==> config.mk <==
export PLATFORM = asap7
export DESIGN_NAME = snoop_arb_rr
export DESIGN_NICKNAME = d
export VERILOG_FILES = /design/src/rtl/snoop_arb_pkg.sv /design/src/rtl/snoop_arb_rr_pick.sv /design/src/rtl/snoop_arb_rr.sv
export SDC_FILE = /design/constraint.sdc
export NUM_CORES = 1
export LEC_CHECK = 0
export BUFFER_PORTS_ARGS = -buffer_cell BUFx2_ASAP7_75t_R
export CAP_MARGIN = 20
export CORE_MARGIN = 1
export CORE_UTILIZATION = 40
export CORNER = BC
export DETAILED_ROUTE_END_ITERATION = 8
export PLACE_DENSITY_LB_ADDON = 0.25
export SLEW_MARGIN = 15
export SYNTH_ARGS = -nofsm -noshare
export SYNTH_HDL_FRONTEND = slang
export SYNTH_SLANG_ARGS = --single-unit
==> constraint.sdc <==
# times in ps, capacitances in fF
create_clock -name clk -period 170 [get_ports clk]
set_clock_uncertainty 5 [all_clocks]
set_input_delay 17 -clock clk [delete_from_list [all_inputs] [get_ports clk]]
set_output_delay 17 -clock clk [all_outputs]
set_load 2 [all_outputs]
==> src/rtl/snoop_arb_pkg.sv <==
// snoop_arb_pkg: shared state encoding and one-hot helper for the round-robin snoop arbiter.
package snoop_arb_pkg;

    typedef enum logic [1:0] {
        IDLE  = 2'd0,
        ARMED = 2'd1,
        DRAIN = 2'd2
    } state_e;

    function automatic logic [31:0] onehot(input int unsigned idx);
        return 32'd1 << idx;
    endfunction

endpackage

==> src/rtl/snoop_arb_rr_pick.sv <==
// rr_pick: combinational round-robin picker, first set request searching from ptr+1 modulo N.
module rr_pick #(
    parameter int N  = 4,
    parameter int IW = $clog2(N)
) (
    input  logic [N-1:0]  req,
    input  logic [IW-1:0] ptr,
    output logic [IW-1:0] idx,
    output logic          valid
);

    logic [IW-1:0] j;

    // Scan from farthest to nearest so the nearest candidate after ptr is the last to win.
    always_comb begin
        idx   = '0;
        j     = '0;
        valid = |req;
        for (int i = N; i >= 1; i--) begin
            j = IW'((int'(ptr) + i) % N);
            if (req[j]) idx = j;
        end
    end

endmodule

==> src/rtl/snoop_arb_rr.sv <==
// snoop_arb_rr: binds each snooper packet to one ready core round-robin; drains packets whose core drops ready.
// Optional packet/drop statistics counters are built when SNOOP_ARB_RR_STATS_EN is defined.
module snoop_arb_rr
    import snoop_arb_pkg::*;
#(
    parameter int SN_ADDR_WIDTH = 8,
    parameter int DATA_WIDTH    = 64,
    parameter int INC_WIDTH     = 8,
    parameter int N             = 4,
    parameter int CNT_WIDTH     = 32
) (
    input  logic                     clk,
    input  logic                     rst,
    input  logic [SN_ADDR_WIDTH-1:0] addr,
    input  logic [DATA_WIDTH-1:0]    wr_data,
    input  logic                     wr_en,
    input  logic [INC_WIDTH-1:0]     byte_inc,
    input  logic                     done,
    output logic                     rdy,
    input  logic [N-1:0]             rdy_for_sn,
    output logic [N-1:0]             rdy_for_sn_ack,
    output logic [SN_ADDR_WIDTH-1:0] sn_addr,
    output logic [DATA_WIDTH-1:0]    sn_wr_data,
    output logic [INC_WIDTH-1:0]     sn_byte_inc,
    output logic [N-1:0]             sn_wr_en,
    output logic [N-1:0]             sn_done
`ifdef SNOOP_ARB_RR_STATS_EN
    ,
    output logic [CNT_WIDTH-1:0]     pkt_cnt,
    output logic [CNT_WIDTH-1:0]     drop_cnt
`endif
);

    localparam int IW = $clog2(N);

    state_e                   state_q, state_d;
    logic [IW-1:0]            g_q, g_d, ptr_q, ptr_d;
    logic                     started_q, started_d;
    logic [N-1:0]             ack_q, ack_d, wr_en_q, wr_en_d, done_q, done_d;
    logic [SN_ADDR_WIDTH-1:0] addr_q, addr_d;
    logic [DATA_WIDTH-1:0]    data_q, data_d;
    logic [INC_WIDTH-1:0]     inc_q, inc_d;
    logic [IW-1:0]            pick_idx;
    logic                     pick_valid;
    logic                     cur_rdy, fwd;

    rr_pick #(.N(N), .IW(IW)) u_pick (
        .req   (rdy_for_sn),
        .ptr   (ptr_q),
        .idx   (pick_idx),
        .valid (pick_valid)
    );

    assign cur_rdy = rdy_for_sn[g_q];
    assign fwd     = (state_q == ARMED) && cur_rdy && wr_en;

    always_ff @(posedge clk) begin
        if (!rst) begin
            state_q   <= IDLE;
            g_q       <= '0;
            ptr_q     <= IW'(N - 1);
            started_q <= 1'b0;
            ack_q     <= '0;
            wr_en_q   <= '0;
            done_q    <= '0;
            addr_q    <= '0;
            data_q    <= '0;
            inc_q     <= '0;
        end else begin
            state_q   <= state_d;
            g_q       <= g_d;
            ptr_q     <= ptr_d;
            started_q <= started_d;
            ack_q     <= ack_d;
            wr_en_q   <= wr_en_d;
            done_q    <= done_d;
            addr_q    <= addr_d;
            data_q    <= data_d;
            inc_q     <= inc_d;
        end
    end

    // done takes priority over ready loss while ARMED.
    always_comb begin
        state_d   = state_q;
        g_d       = g_q;
        ptr_d     = ptr_q;
        started_d = started_q | fwd;
        case (state_q)
            IDLE: begin
                if (pick_valid) begin
                    state_d   = ARMED;
                    g_d       = pick_idx;
                    started_d = 1'b0;
                end
            end
            ARMED: begin
                if (done) begin
                    state_d = IDLE;
                    ptr_d   = g_q;
                end else if (!cur_rdy) begin
                    state_d = started_q ? DRAIN : IDLE;
                end
            end
            DRAIN: begin
                if (done) begin
                    state_d = IDLE;
                    ptr_d   = g_q;
                end
            end
            default: state_d = IDLE;
        endcase
    end

    always_comb begin
        ack_d   = (state_q == IDLE && pick_valid) ? N'(onehot(pick_idx)) : '0;
        wr_en_d = fwd ? N'(onehot(g_q)) : '0;
        done_d  = (state_q == ARMED && done) ? N'(onehot(g_q)) : '0;
        addr_d  = fwd ? addr : addr_q;
        data_d  = fwd ? wr_data : data_q;
        inc_d   = fwd ? byte_inc : inc_q;
    end

    assign rdy            = state_q != IDLE;
    assign rdy_for_sn_ack = ack_q;
    assign sn_wr_en       = wr_en_q;
    assign sn_done        = done_q;
    assign sn_addr        = addr_q;
    assign sn_wr_data     = data_q;
    assign sn_byte_inc    = inc_q;

`ifdef SNOOP_ARB_RR_STATS_EN
    logic [CNT_WIDTH-1:0] pkt_q, pkt_d, drop_q, drop_d;

    always_comb begin
        pkt_d  = pkt_q + CNT_WIDTH'(state_q == ARMED && done);
        drop_d = drop_q + CNT_WIDTH'(state_q == DRAIN && done);
    end

    always_ff @(posedge clk) begin
        if (!rst) begin
            pkt_q  <= '0;
            drop_q <= '0;
        end else begin
            pkt_q  <= pkt_d;
            drop_q <= drop_d;
        end
    end

    assign pkt_cnt  = pkt_q;
    assign drop_cnt = drop_q;
`else
    logic [CNT_WIDTH-1:0] unused_cnt;
    assign unused_cnt = '0;
`endif

endmodule

==> results.yml, run 1 <==
clock_network:
  clockRootBuffer: "BUFx4"
  cts_tree: "done"
  cts-buffers-inserted: 9
  insertion_delay_ps: 49
  clk_pin_slew_worst_paths_ps: 21
  cts_sinks: 99
  clockBufferDepth: 2
  cts_max_level: 3
worst_setup_path:
  slowest_delay_ps: 51
  required_ps: 206
  cp_max_fo: 12
  r2r_slack_ps: -24
  critPathKind: "flop to flop"
  cp-start-kind: "flop"
  crit_chain: "NAND2x1, OA211x2, BUFx6f, NOR3x2, BUFx6f, BUFx12f, OA211x2"
  cp_top_family: "compound AO/OA/AOI/OAI gates"
  end_kind: "flop"
  crit_buf_inv: 3
  cp_slowest_cell: "DFFHQNx2"
  arrival_ps: 230
die:
  die_h_um: 14.45
  start_util: 0.4106
  core-area_sq_um: 150.9
  rows: 45
  die_area_sq_um: 208.7
  die_width_um: 14.45
  num_io_pins: 181
logic_synthesis:
  synthSimpleGateAreaFrac: 0.1953
  synth_fa_ha_area_frac: 0
  synth_area_per_cell_sq_um: 0.1318
  synth_area_sq_um: 61.97
  synth_cell_types: 29
  yosysWarnings: 1
  ys_ff_latch: 99
  yosys.area.top_type: "DFFHQNx1"
  syn-instance-count: 470
  yosysSeqAreaShare: 0.4659
  synth_compound_area_frac: 0.1809
  async_flop_share: 0
  synth_xor_area_frac: 0.002588
  synth_comb_area_leader: "simple AND/OR/NAND/NOR gates"
  syn-num-nets: 558
  synth-main-ff-cell: "DFFHQNx1"
  synth.area.top_cells: "DFFHQNx1, OA211x2, OR4x1"
  synth_top_area_frac: 0.4659
final_layout:
  multi_input_area_sq_um: 23.68
  final_layout_size_suffix_gt1_frac: 0.5863
  antennaDiodeCount: 0
  fillers: 755
  layout_common_cells: "BUFx2, INVx1, DFFHQNx1"
  final_common_cell: "BUFx2"
  syn_to_final_growth_pct: 42.38
  regArea_sq_um: 28.91
  nNetsFinal: 842
power_and_ir_drop:
  intPower_mw: 1.514
  p_sw_uw: 597.7
  power_density_nw_per_um2: 23940
  p_leak_nw: 58.73
  ir_drop_mv: 6.483
  p_seq_frac: 0.472
  p_total_mw: 2.112
  p_clk_frac: 0.252
  combPwrFrac: 0.276
  p_sw_frac: 0.2830
routing:
  wl_m3_um: 781
  route.m4.wl_um: 228
  initialDrtViolationCount: 156
  wl_per_cell_um: 1.981
  wl_um: 1682
  m2Wirelength_um: 581
  ant_nets: 0
  vias: 5743
  dr.pass1.iters: 6
  drc: 0
  viasPerCell: 6.764
grt:
  grt_pass1_wl_um: 2546
  grt_start_max_net_pins: 49
  grtUsageTotal: 0.09434
  grt_overflow: 0
  grt_pass1_vias: 5349
run:
  cap_violations: 0
timing:
  timing.hold.ws_ps: 2.894
  maxSlewViolCount: 0
  grt_setup_unrepaired: "true"
  worst_slack_ps: -23.85
  fmax_ghz: 5.159
  fin_crit_ps: 193.8
  setup_viol_count_final: 85
  fin_crit_sh: 1.140
  tightest_slew_ps: 50.89
  max-slew-margin-rel: 0.8410
  final-hold-violation-count: 0
outcome:
  violations: "setup timing"
  run_status: "finished, violations left"
placed_design:
  routabilityCongestion: 0.5698
  port_buffers: 180
  dpl.hpwl_um: 1090
min_path:
  hold_class: "input pin to flop"
## stage by stage
step / cell area, sq um / util / std cells / setup TNS, ps / worst slack [ps]
floorplan: 62.46 / - / 470 / -1449 / -17.98
global placement: 76.43 / 0.5065 / 723 / -1983 / -26.01
detailed placement: 76.43 / 0.5065 / 723 / -2182 / -28.25
CTS: 86.18 / 0.5711 / 838 / -1276 / -17.30
global route: 88.22 / 0.5846 / 849 / -2033 / -27.56
finish: 88.22 / 0.5846 / 849 / -1685 / -23.85
## final timing paths
check,depth (start not counted),endpoint,from
setup / recovery,7,sn_byte_inc[0],g_q[0]
hold / removal,4,sn_wr_data[25],rst
setup reg to reg,7,sn_byte_inc[0],g_q[0]
hold reg to reg,3,sn_wr_data[25],sn_wr_data[25]
## worst reg2reg max path: cells and delay by family (launching register included)
family	cells	stage delay, ps
AOI/OAI and AO/OA	2	53
buffers and inverters	3	53
DFF	1	51
and+or+nand+nor	2	24
## power by group through the flow
stage / Combinational (mW) / Sequential, mW / Clock, mW
after detailed placement: 0.480 / 1.03 / 0
after floorplan: 0.368 / 1.03 / 0
after global placement: 0.479 / 1.03 / 0
final: 0.584 / 0.996 / 0.532
after CTS: 0.547 / 0.997 / 0.540
after global routing: 0.606 / 0.999 / 0.563
## cells by family after synthesis
kind of cell,count (synthesis)
xor gates and xnor gates,1
AOI/OAI and AO/OA,97
DFF,99
and+or+nand+nor,121
buffers and inverters,152
## registers in the layout, summed over array words and instances (netlist names), 2 cells and up
signal          flops
sn_addr             8
sn_wr_en            4
rdy_for_sn_ack      4
sn_done             4
g_q                 2
sn_wr_data         64
ptr_q               2
state_q             2
sn_byte_inc         8
## final cells by class
type / instances / area share
Multi-Input combinational cell: 219 / 0.2684
Timing Repair Buffer: 321 / 0.3021
Sequential cell: 99 / 0.3277
Tap cell: 90 / 0.02975
Clock buffer: 13 / 0.01735
Clock inverter: 3 / 0.002809
Inverter: 104 / 0.05189
## layer usage
layer / vias up / GRT usage / share of wire
M7: - / 0 / 0
M6: 0 / 0 / 0
M5: 0 / 0.04361 / 0.054
M4: 96 / 0.04017 / 0.14
M3: 538 / 0.1812 / 0.46
M2: 2908 / 0.1987 / 0.35
M1: 2201 / - / -
## repair_timing
action,CTS,global route
gates resized for setup,14,26
pin swaps,11,23
setup endpoints to repair,85,86
setup buffers,4,9
endpoints found under the hold margin,93,0
cloned,4,6
hold buffers,91,0
## synthesized netlist by cell type, drive strengths merged, types with 3 or more instances
master    n
INV     104
DFFHQN   99
OA211    85
OR4      80
BUF      48
AND3     10
NAND2     7
NOR2      7
AND2      6
AO21      4
OA21      3
Power figures use the tool's default switching activity.
==> run 2: changes to the inputs <==
--- a/config.mk
+++ b/config.mk
@@ -5,6 +5,7 @@
 export SDC_FILE = /design/constraint.sdc
 export NUM_CORES = 1
 export LEC_CHECK = 0
+export ABC_AREA = 1
 export BUFFER_PORTS_ARGS = -buffer_cell BUFx2_ASAP7_75t_R
 export CAP_MARGIN = 20
 export CORE_MARGIN = 1
==> run 2 against run 1 <==
Effect of this change: the flow still finishes with violations (setup timing); fmax shrank 3.9%; sequential share of layout area is 6.7 points lower; flip-flop and latch count unchanged; critical path type unchanged; total power grew 16%; die area grew 14%; sequential power about the same; clock power grew 14%; non-clock buffer count rose by 151; critical endpoint is now sn_wr_data[10]; hold slack got worse by 1.7 ps; core utilization grew 4.0 points; via count is 7.7% higher; final area rose by 25%.
==> results.yml, run 2 <==
logic_synthesis:
  yosys.area.top_type: "DFFHQNx1"
  yosysWarnings: 1
  synth_top_area_frac: 0.3993
  synth_area_per_cell_sq_um: 0.1253
  ys_ff_latch: 99
  ys_top_cells_by_count: "INVx1, DFFHQNx1, OAI21x1"
  yosysSeqAreaShare: 0.3993
  synth-main-ff-cell: "DFFHQNx1"
  synth_cell_types: 24
  synth_area_sq_um: 72.30
  synth.area.top_cells: "DFFHQNx1, OAI21x1, NOR2x1"
  syn-num-nets: 665
  syn-instance-count: 577
  async_flop_share: 0
  yosysMostFrequentCell: "INVx1"
worst_setup_path:
  critPathKind: "flop to flop"
  cp_max_fo: 14
  end_kind: "flop"
  required_ps: 206
  cp-start-kind: "flop"
  arrival_ps: 237
grt:
  grt_overflow: 0
  grtUsageTotal: 0.08332
  grt_start_max_net_pins: 32
  grt_pass1_wl_um: 2640
  grt_pass1_vias: 6091
die:
  core-area_sq_um: 177.2
  start_util: 0.4081
  die_area_sq_um: 238.5
  num_io_pins: 181
  rows: 49
  die_h_um: 15.44
  die_width_um: 15.44
outcome:
  violations: "setup timing"
  run_status: "finished, violations left"
timing:
  max-slew-margin-rel: 0.7278
  fin_crit_sh: 1.187
  worst_slack_ps: -31.77
  fmax_ghz: 4.956
  final-hold-violation-count: 0
  tightest_slew_ps: 87.09
  maxSlewViolCount: 0
  grt_setup_unrepaired: "true"
  setup_viol_count_final: 92
  fin_crit_ps: 201.8
clock_network:
  cts_max_level: 3
  cts-buffers-inserted: 9
  clk_pin_slew_worst_paths_ps: 22
  clockBufferDepth: 2
  clockRootBuffer: "BUFx4"
  insertion_delay_ps: 49
  cts_sinks: 99
  cts_tree: "done"
final_layout:
  final_common_cell: "BUFx2"
  final_layout_size_suffix_gt1_frac: 0.5888
  instances_no_fill: 1134
  final_util: 0.6244
  layout_common_cells: "BUFx2, INVx1, DFFHQNx1"
  nNetsFinal: 1119
  antennaDiodeCount: 0
  syn_to_final_growth_pct: 53.02
  largest_reg_flops: 64
power_and_ir_drop:
  intPower_mw: 1.707
  p_clk_frac: 0.249
  p_seq_frac: 0.416
  p_sw_frac: 0.3018
  p_leak_nw: 73.68
  combPwrFrac: 0.336
  p_total_mw: 2.445
  power_density_nw_per_um2: 22100
  p_sw_uw: 737.8
  ir_drop_mv: 7.487
routing:
  viasPerCell: 5.452
  dr.pass1.iters: 2
  drc: 0
  wl_um: 1727
  wl_per_cell_um: 1.523
  ant_nets: 0
  initialDrtViolationCount: 73
  vias: 6183
min_path:
  hold_class: "input pin to flop"
placed_design:
  routabilityCongestion: 0.5458
  place_inst: 870
  dpl.hpwl_um: 1180
  port_buffers: 180
run:
  cap_violations: 0
==> run 2: path summary, 6_finish.rpt <==
check              start              to  slack, ps  cells after the start
max               g_q[1]  sn_wr_data[10]        -32                     10
max reg2reg       g_q[1]  sn_wr_data[10]        -32                     10
min          wr_data[48]  sn_wr_data[48]          1                      5
min reg2reg    started_q       started_q         43                      2
==> run 2: kinds of logic (layout without fill, tap and decap cells) <==
family                 after synthesis  in the layout  synth area share
AO/OA/AOI/OAI                      104            104            0.1658
XOR/XNOR                             2              2          0.004436
buffers and inverters              149            608            0.1377
flip-flops                          99             99            0.3993
AND/OR/NAND/NOR                    223            223            0.2928
==> run 2: repair_timing <==
item,in CTS,in global routing
resized for setup,17,7
cloned,1,1
hold buffers,179,60
setup endpoints to repair,91,92
pin swaps,9,3
endpoints found under the hold margin,92,60
setup buffers,6,2
==> run 2: stage by stage <==
step | cell area [sq um] | hold slack (ps) | TNS, ps | setup slack, ps
global placement | 88.73 | 27.73 | -2422 | -31.92
CTS | 105.6 | -3.050 | -2272 | -27.63
detailed placement | 88.73 | 27.95 | -2734 | -36.18
global route | 110.6 | -0.9188 | -3132 | -38.47
finish | 110.6 | 1.240 | -2491 | -31.77
floorplan | 72.49 | 14.61 | -2275 | -28.59
==> run 2: power by group through the flow <==
stage	clock network, mW	registers, mW	logic [mW]
2_1_floorplan	0	1.05	0.493
3_3_place_gp	0	1.05	0.656
3_5_place_dp	0	1.05	0.662
4_1_cts	0.612	1.02	0.778
5_1_grt	0.634	1.02	0.853
6_report	0.608	1.02	0.821
==> run 2: metal layers <==
layer | wire length, um | part of all wire | track usage | up-vias
M4 | 132 | 0.076 | 0.02201 | 124
M6 | 0 | 0 | 0 | 0
M2 | 599 | 0.35 | 0.1681 | 3136
M3 | 882 | 0.51 | 0.1761 | 315
M7 | 0 | 0 | 0 | -
M5 | 113 | 0.065 | 0.03829 | 0
M1 | - | - | - | 2608
==> run 2: area by class of cell <==
cell class	instances	area, sq um
clock buffers	13	1.823
multi-input cells	329	34.12
flip-flops and latches	99	28.87
repair buffers	472	37.30
well taps	98	2.858
fillers	822	66.54
inverters	120	5.380
clock inverters	3	0.2916
==> run 2: worst max-delay path: stages, from the launching register on <==
cell and delay, ps:
DFFHQNx1 50, INVx3 12, NAND2x1 7, INVx1 10, AOI22x1 10, AOI21x1 15
NAND2x2 10, BUFx6f 18, BUFx12f 19, AND2x2 18, NOR2x1 8
==> run 3: changes to the inputs <==
--- a/config.mk
+++ b/config.mk
@@ -16,4 +16,6 @@
 export SLEW_MARGIN = 15
 export SYNTH_ARGS = -nofsm -noshare
 export SYNTH_HDL_FRONTEND = slang
+export SYNTH_HIERARCHICAL = 1
+export SYNTH_MINIMUM_KEEP_SIZE = 0
 export SYNTH_SLANG_ARGS = --single-unit
==> run 3 against run 2 <==
Effect of this change: the flow still finishes with violations (setup timing); final area rose by 16%; sequential share of layout area decreased by 3.6 points; highest routed layer unchanged; critical endpoint is now rdy_for_sn_ack[0]; routed wire length up 14%; worst setup slack better by 4.4 ps; global-route usage is 0.80 points higher; clock power increased by 21%; final cell count fell by 2.8%; synthesized cell count is 2.1% higher; via count up 5.2%; non-clock buffer count shrank 34; largest power group unchanged.
==> results.yml, run 3 <==
outcome:
  run_status: "finished, violations left"
  violations: "setup timing"
logic_synthesis:
  synth-main-ff-cell: "DFFHQNx1"
  async_flop_share: 0
  ys_top_cells_by_count: "INVx1, DFFHQNx1, AOI21x1"
  synth.area.top_cells: "DFFHQNx1, AOI21x1, OAI21x1"
  synth_top_area_frac: 0.3441
  yosys.area.top_type: "DFFHQNx1"
  syn-num-nets: 677
  synth_area_sq_um: 83.89
  yosysSeqAreaShare: 0.3441
  synth_cell_types: 27
  synth_area_per_cell_sq_um: 0.1424
  ys_ff_latch: 99
  syn-instance-count: 589
  yosysWarnings: 33
  yosysMostFrequentCell: "INVx1"
final_layout:
  final_common_cell: "BUFx2"
  syn_to_final_growth_pct: 52.80
  layout_common_cells: "BUFx2, INVx1, DFFHQNx1"
  final_layout_size_suffix_gt1_frac: 0.5592
  stdcell_area_sq_um: 128.2
  largest_reg_flops: 64
  nNetsFinal: 1079
  antennaDiodeCount: 0
clock_network:
  clk_pin_slew_worst_paths_ps: 23
  clockRootBuffer: "BUFx4"
  cts-buffers-inserted: 9
  cts_sinks: 99
  cts_max_level: 3
  insertion_delay_ps: 49
  clockBufferDepth: 2
  cts_tree: "done"
power_and_ir_drop:
  power_density_nw_per_um2: 20440
  p_clk_frac: 0.281
  combPwrFrac: 0.357
  p_sw_uw: 842.6
  p_total_mw: 2.620
  p_sw_frac: 0.3215
  intPower_mw: 1.778
  p_seq_frac: 0.363
  ir_drop_mv: 7.750
  p_leak_nw: 88.30
placed_design:
  pre_cts_ws_ps: -29.63
  placed_area_sq_um: 100.5
  port_buffers: 180
  routabilityCongestion: 0.5324
  dpl.hpwl_um: 1376
die:
  core-area_sq_um: 206.3
  num_io_pins: 181
  die_h_um: 16.48
  start_util: 0.4066
  die_width_um: 16.48
  die_area_sq_um: 271.7
  rows: 53
worst_setup_path:
  r2r_slack_ps: -27
  end_kind: "flop"
  critPathKind: "flop to flop"
  arrival_ps: 235
  timing.critical_path.from: "ptr_q[0]"
  r2r_end: "rdy_for_sn_ack[0]"
  required_ps: 207
  cp-start-kind: "flop"
  critical_path.endpoint: "rdy_for_sn_ack[0]"
  cp_max_fo: 6
  reg2reg_depth: 11
  r2r-start: "ptr_q[0]"
timing:
  fmax_ghz: 5.066
  final-hold-violation-count: 0
  grt_setup_unrepaired: "true"
  maxSlewViolCount: 0
  max-slew-margin-rel: 0.05197
  worst_slack_ps: -27.39
  tightest_slew_ps: 303.4
  timing.hold.ws_ps: 2.231
  fin_crit_sh: 1.161
  fin_crit_ps: 197.4
  setup_viol_count_final: 91
routing:
  dr.pass1.iters: 3
  viasPerCell: 5.905
  vias: 6507
  drc: 0
  wl_per_cell_um: 1.789
  initialDrtViolationCount: 50
  wl_um: 1971
  ant_nets: 0
min_path:
  hold_path_depth: 5
  hold_class: "input pin to flop"
grt:
  grt_start_max_net_pins: 53
  grt_overflow: 0
  grt_pass1_vias: 6846
  grtUsageTotal: 0.09129
  grt_pass1_wl_um: 3203
run:
  cap_violations: 0
==> run 3: changes by cell type after synthesis, sizes merged, moves of 2 or more <==
cell | previous run | this run
BUF | 29 | 47
AND3 | 5 | 11
INV | 120 | 117
NAND2 | 30 | 21
AOI22 | 2 | 0
AND2 | 89 | 4
AO22 | 0 | 2
NAND3 | 1 | 80
AOI21 | 6 | 88
NOR2 | 96 | 21
==> run 3: cell type report <==
| cell class | count | area, sq um |
|---|---|---|
| clock inverter | 2 | 0.1750 |
| tap | 106 | 3.091 |
| fill | 948 | 78.13 |
| sequential | 99 | 28.87 |
| inverter | 117 | 5.438 |
| multi-input combinational | 326 | 49.56 |
| timing repair buffer | 438 | 38.52 |
| clock buffer | 14 | 2.537 |
==> run 3: how the worst min path moves through the flow <==
stage | to | from | slack (ps)
after floorplan | state_q[0] | rst | 15
after global placement | sn_wr_data[17] | wr_data[17] | 32
after detailed placement | sn_wr_data[9] | wr_data[9] | 32
after CTS | sn_wr_data[18] | wr_data[18] | 0.04
after global routing | sn_wr_data[37] | wr_data[37] | 0.4
final | sn_wr_data[37] | wr_data[37] | 2
==> run 3: repair_timing <==
action                                 4_1_cts  5_1_grt
pin swaps                                   63       35
gates resized for setup                     81       33
setup buffers                                9        3
hold buffers                               181        3
cloned                                       7        1
setup endpoints to repair                   92       93
endpoints found under the hold margin       95        4
==> run 3: logic make-up (layout without fill, tap and decap cells) <==
family | count (synthesis) | after routing | share of synthesized area
compound gates | 185 | 185 | 0.2551
xor+xnor | 1 | 1 | 0.002086
buf+inv | 164 | 571 | 0.1399
flops | 99 | 99 | 0.3441
simple gates | 140 | 140 | 0.2588
==> run 3: power by group through the flow <==
stage | clock, mW | combinational, mW | sequential, mW
final | 0.735 | 0.935 | 0.950
after CTS | 0.743 | 0.892 | 0.950
after global placement | 0 | 0.651 | 0.987
after floorplan | 0 | 0.527 | 0.986
after global routing | 0.766 | 0.971 | 0.952
after detailed placement | 0 | 0.658 | 0.987
==> run 3: worst max-delay path, cell delays in order, from the launching register on <==
cell	delay [ps]
DFFHQNx1	40
INVx1	10
BUFx6f	17
XNOR2x1	24
INVx4	12
NOR2x2	11
NOR2x2	11
OAI21x1	13
NOR2x2	10
NOR2x2	10
INVx2	7
AND3x1	18
==> run 3: per-layer routing <==
layer	global-route usage	vias to the layer above	routed length, um
M1	-	2637	-
M2	0.1925	3466	713
M3	0.1946	301	1016
M4	0.02531	103	150
M5	0.03021	0	90
M6	0	0	0
M7	0	-	0
==> run 3: through the flow <==
stage / instances / TNS [ps] / util
CTS: 1097 / -1571 / 0.6034
global placement: 885 / -723.5 / 0.4870
floorplan: 589 / -270.1 / -
global route: 1102 / -2272 / 0.6213
detailed placement: 885 / -788.9 / 0.4870
finish: 1102 / -1496 / 0.6213
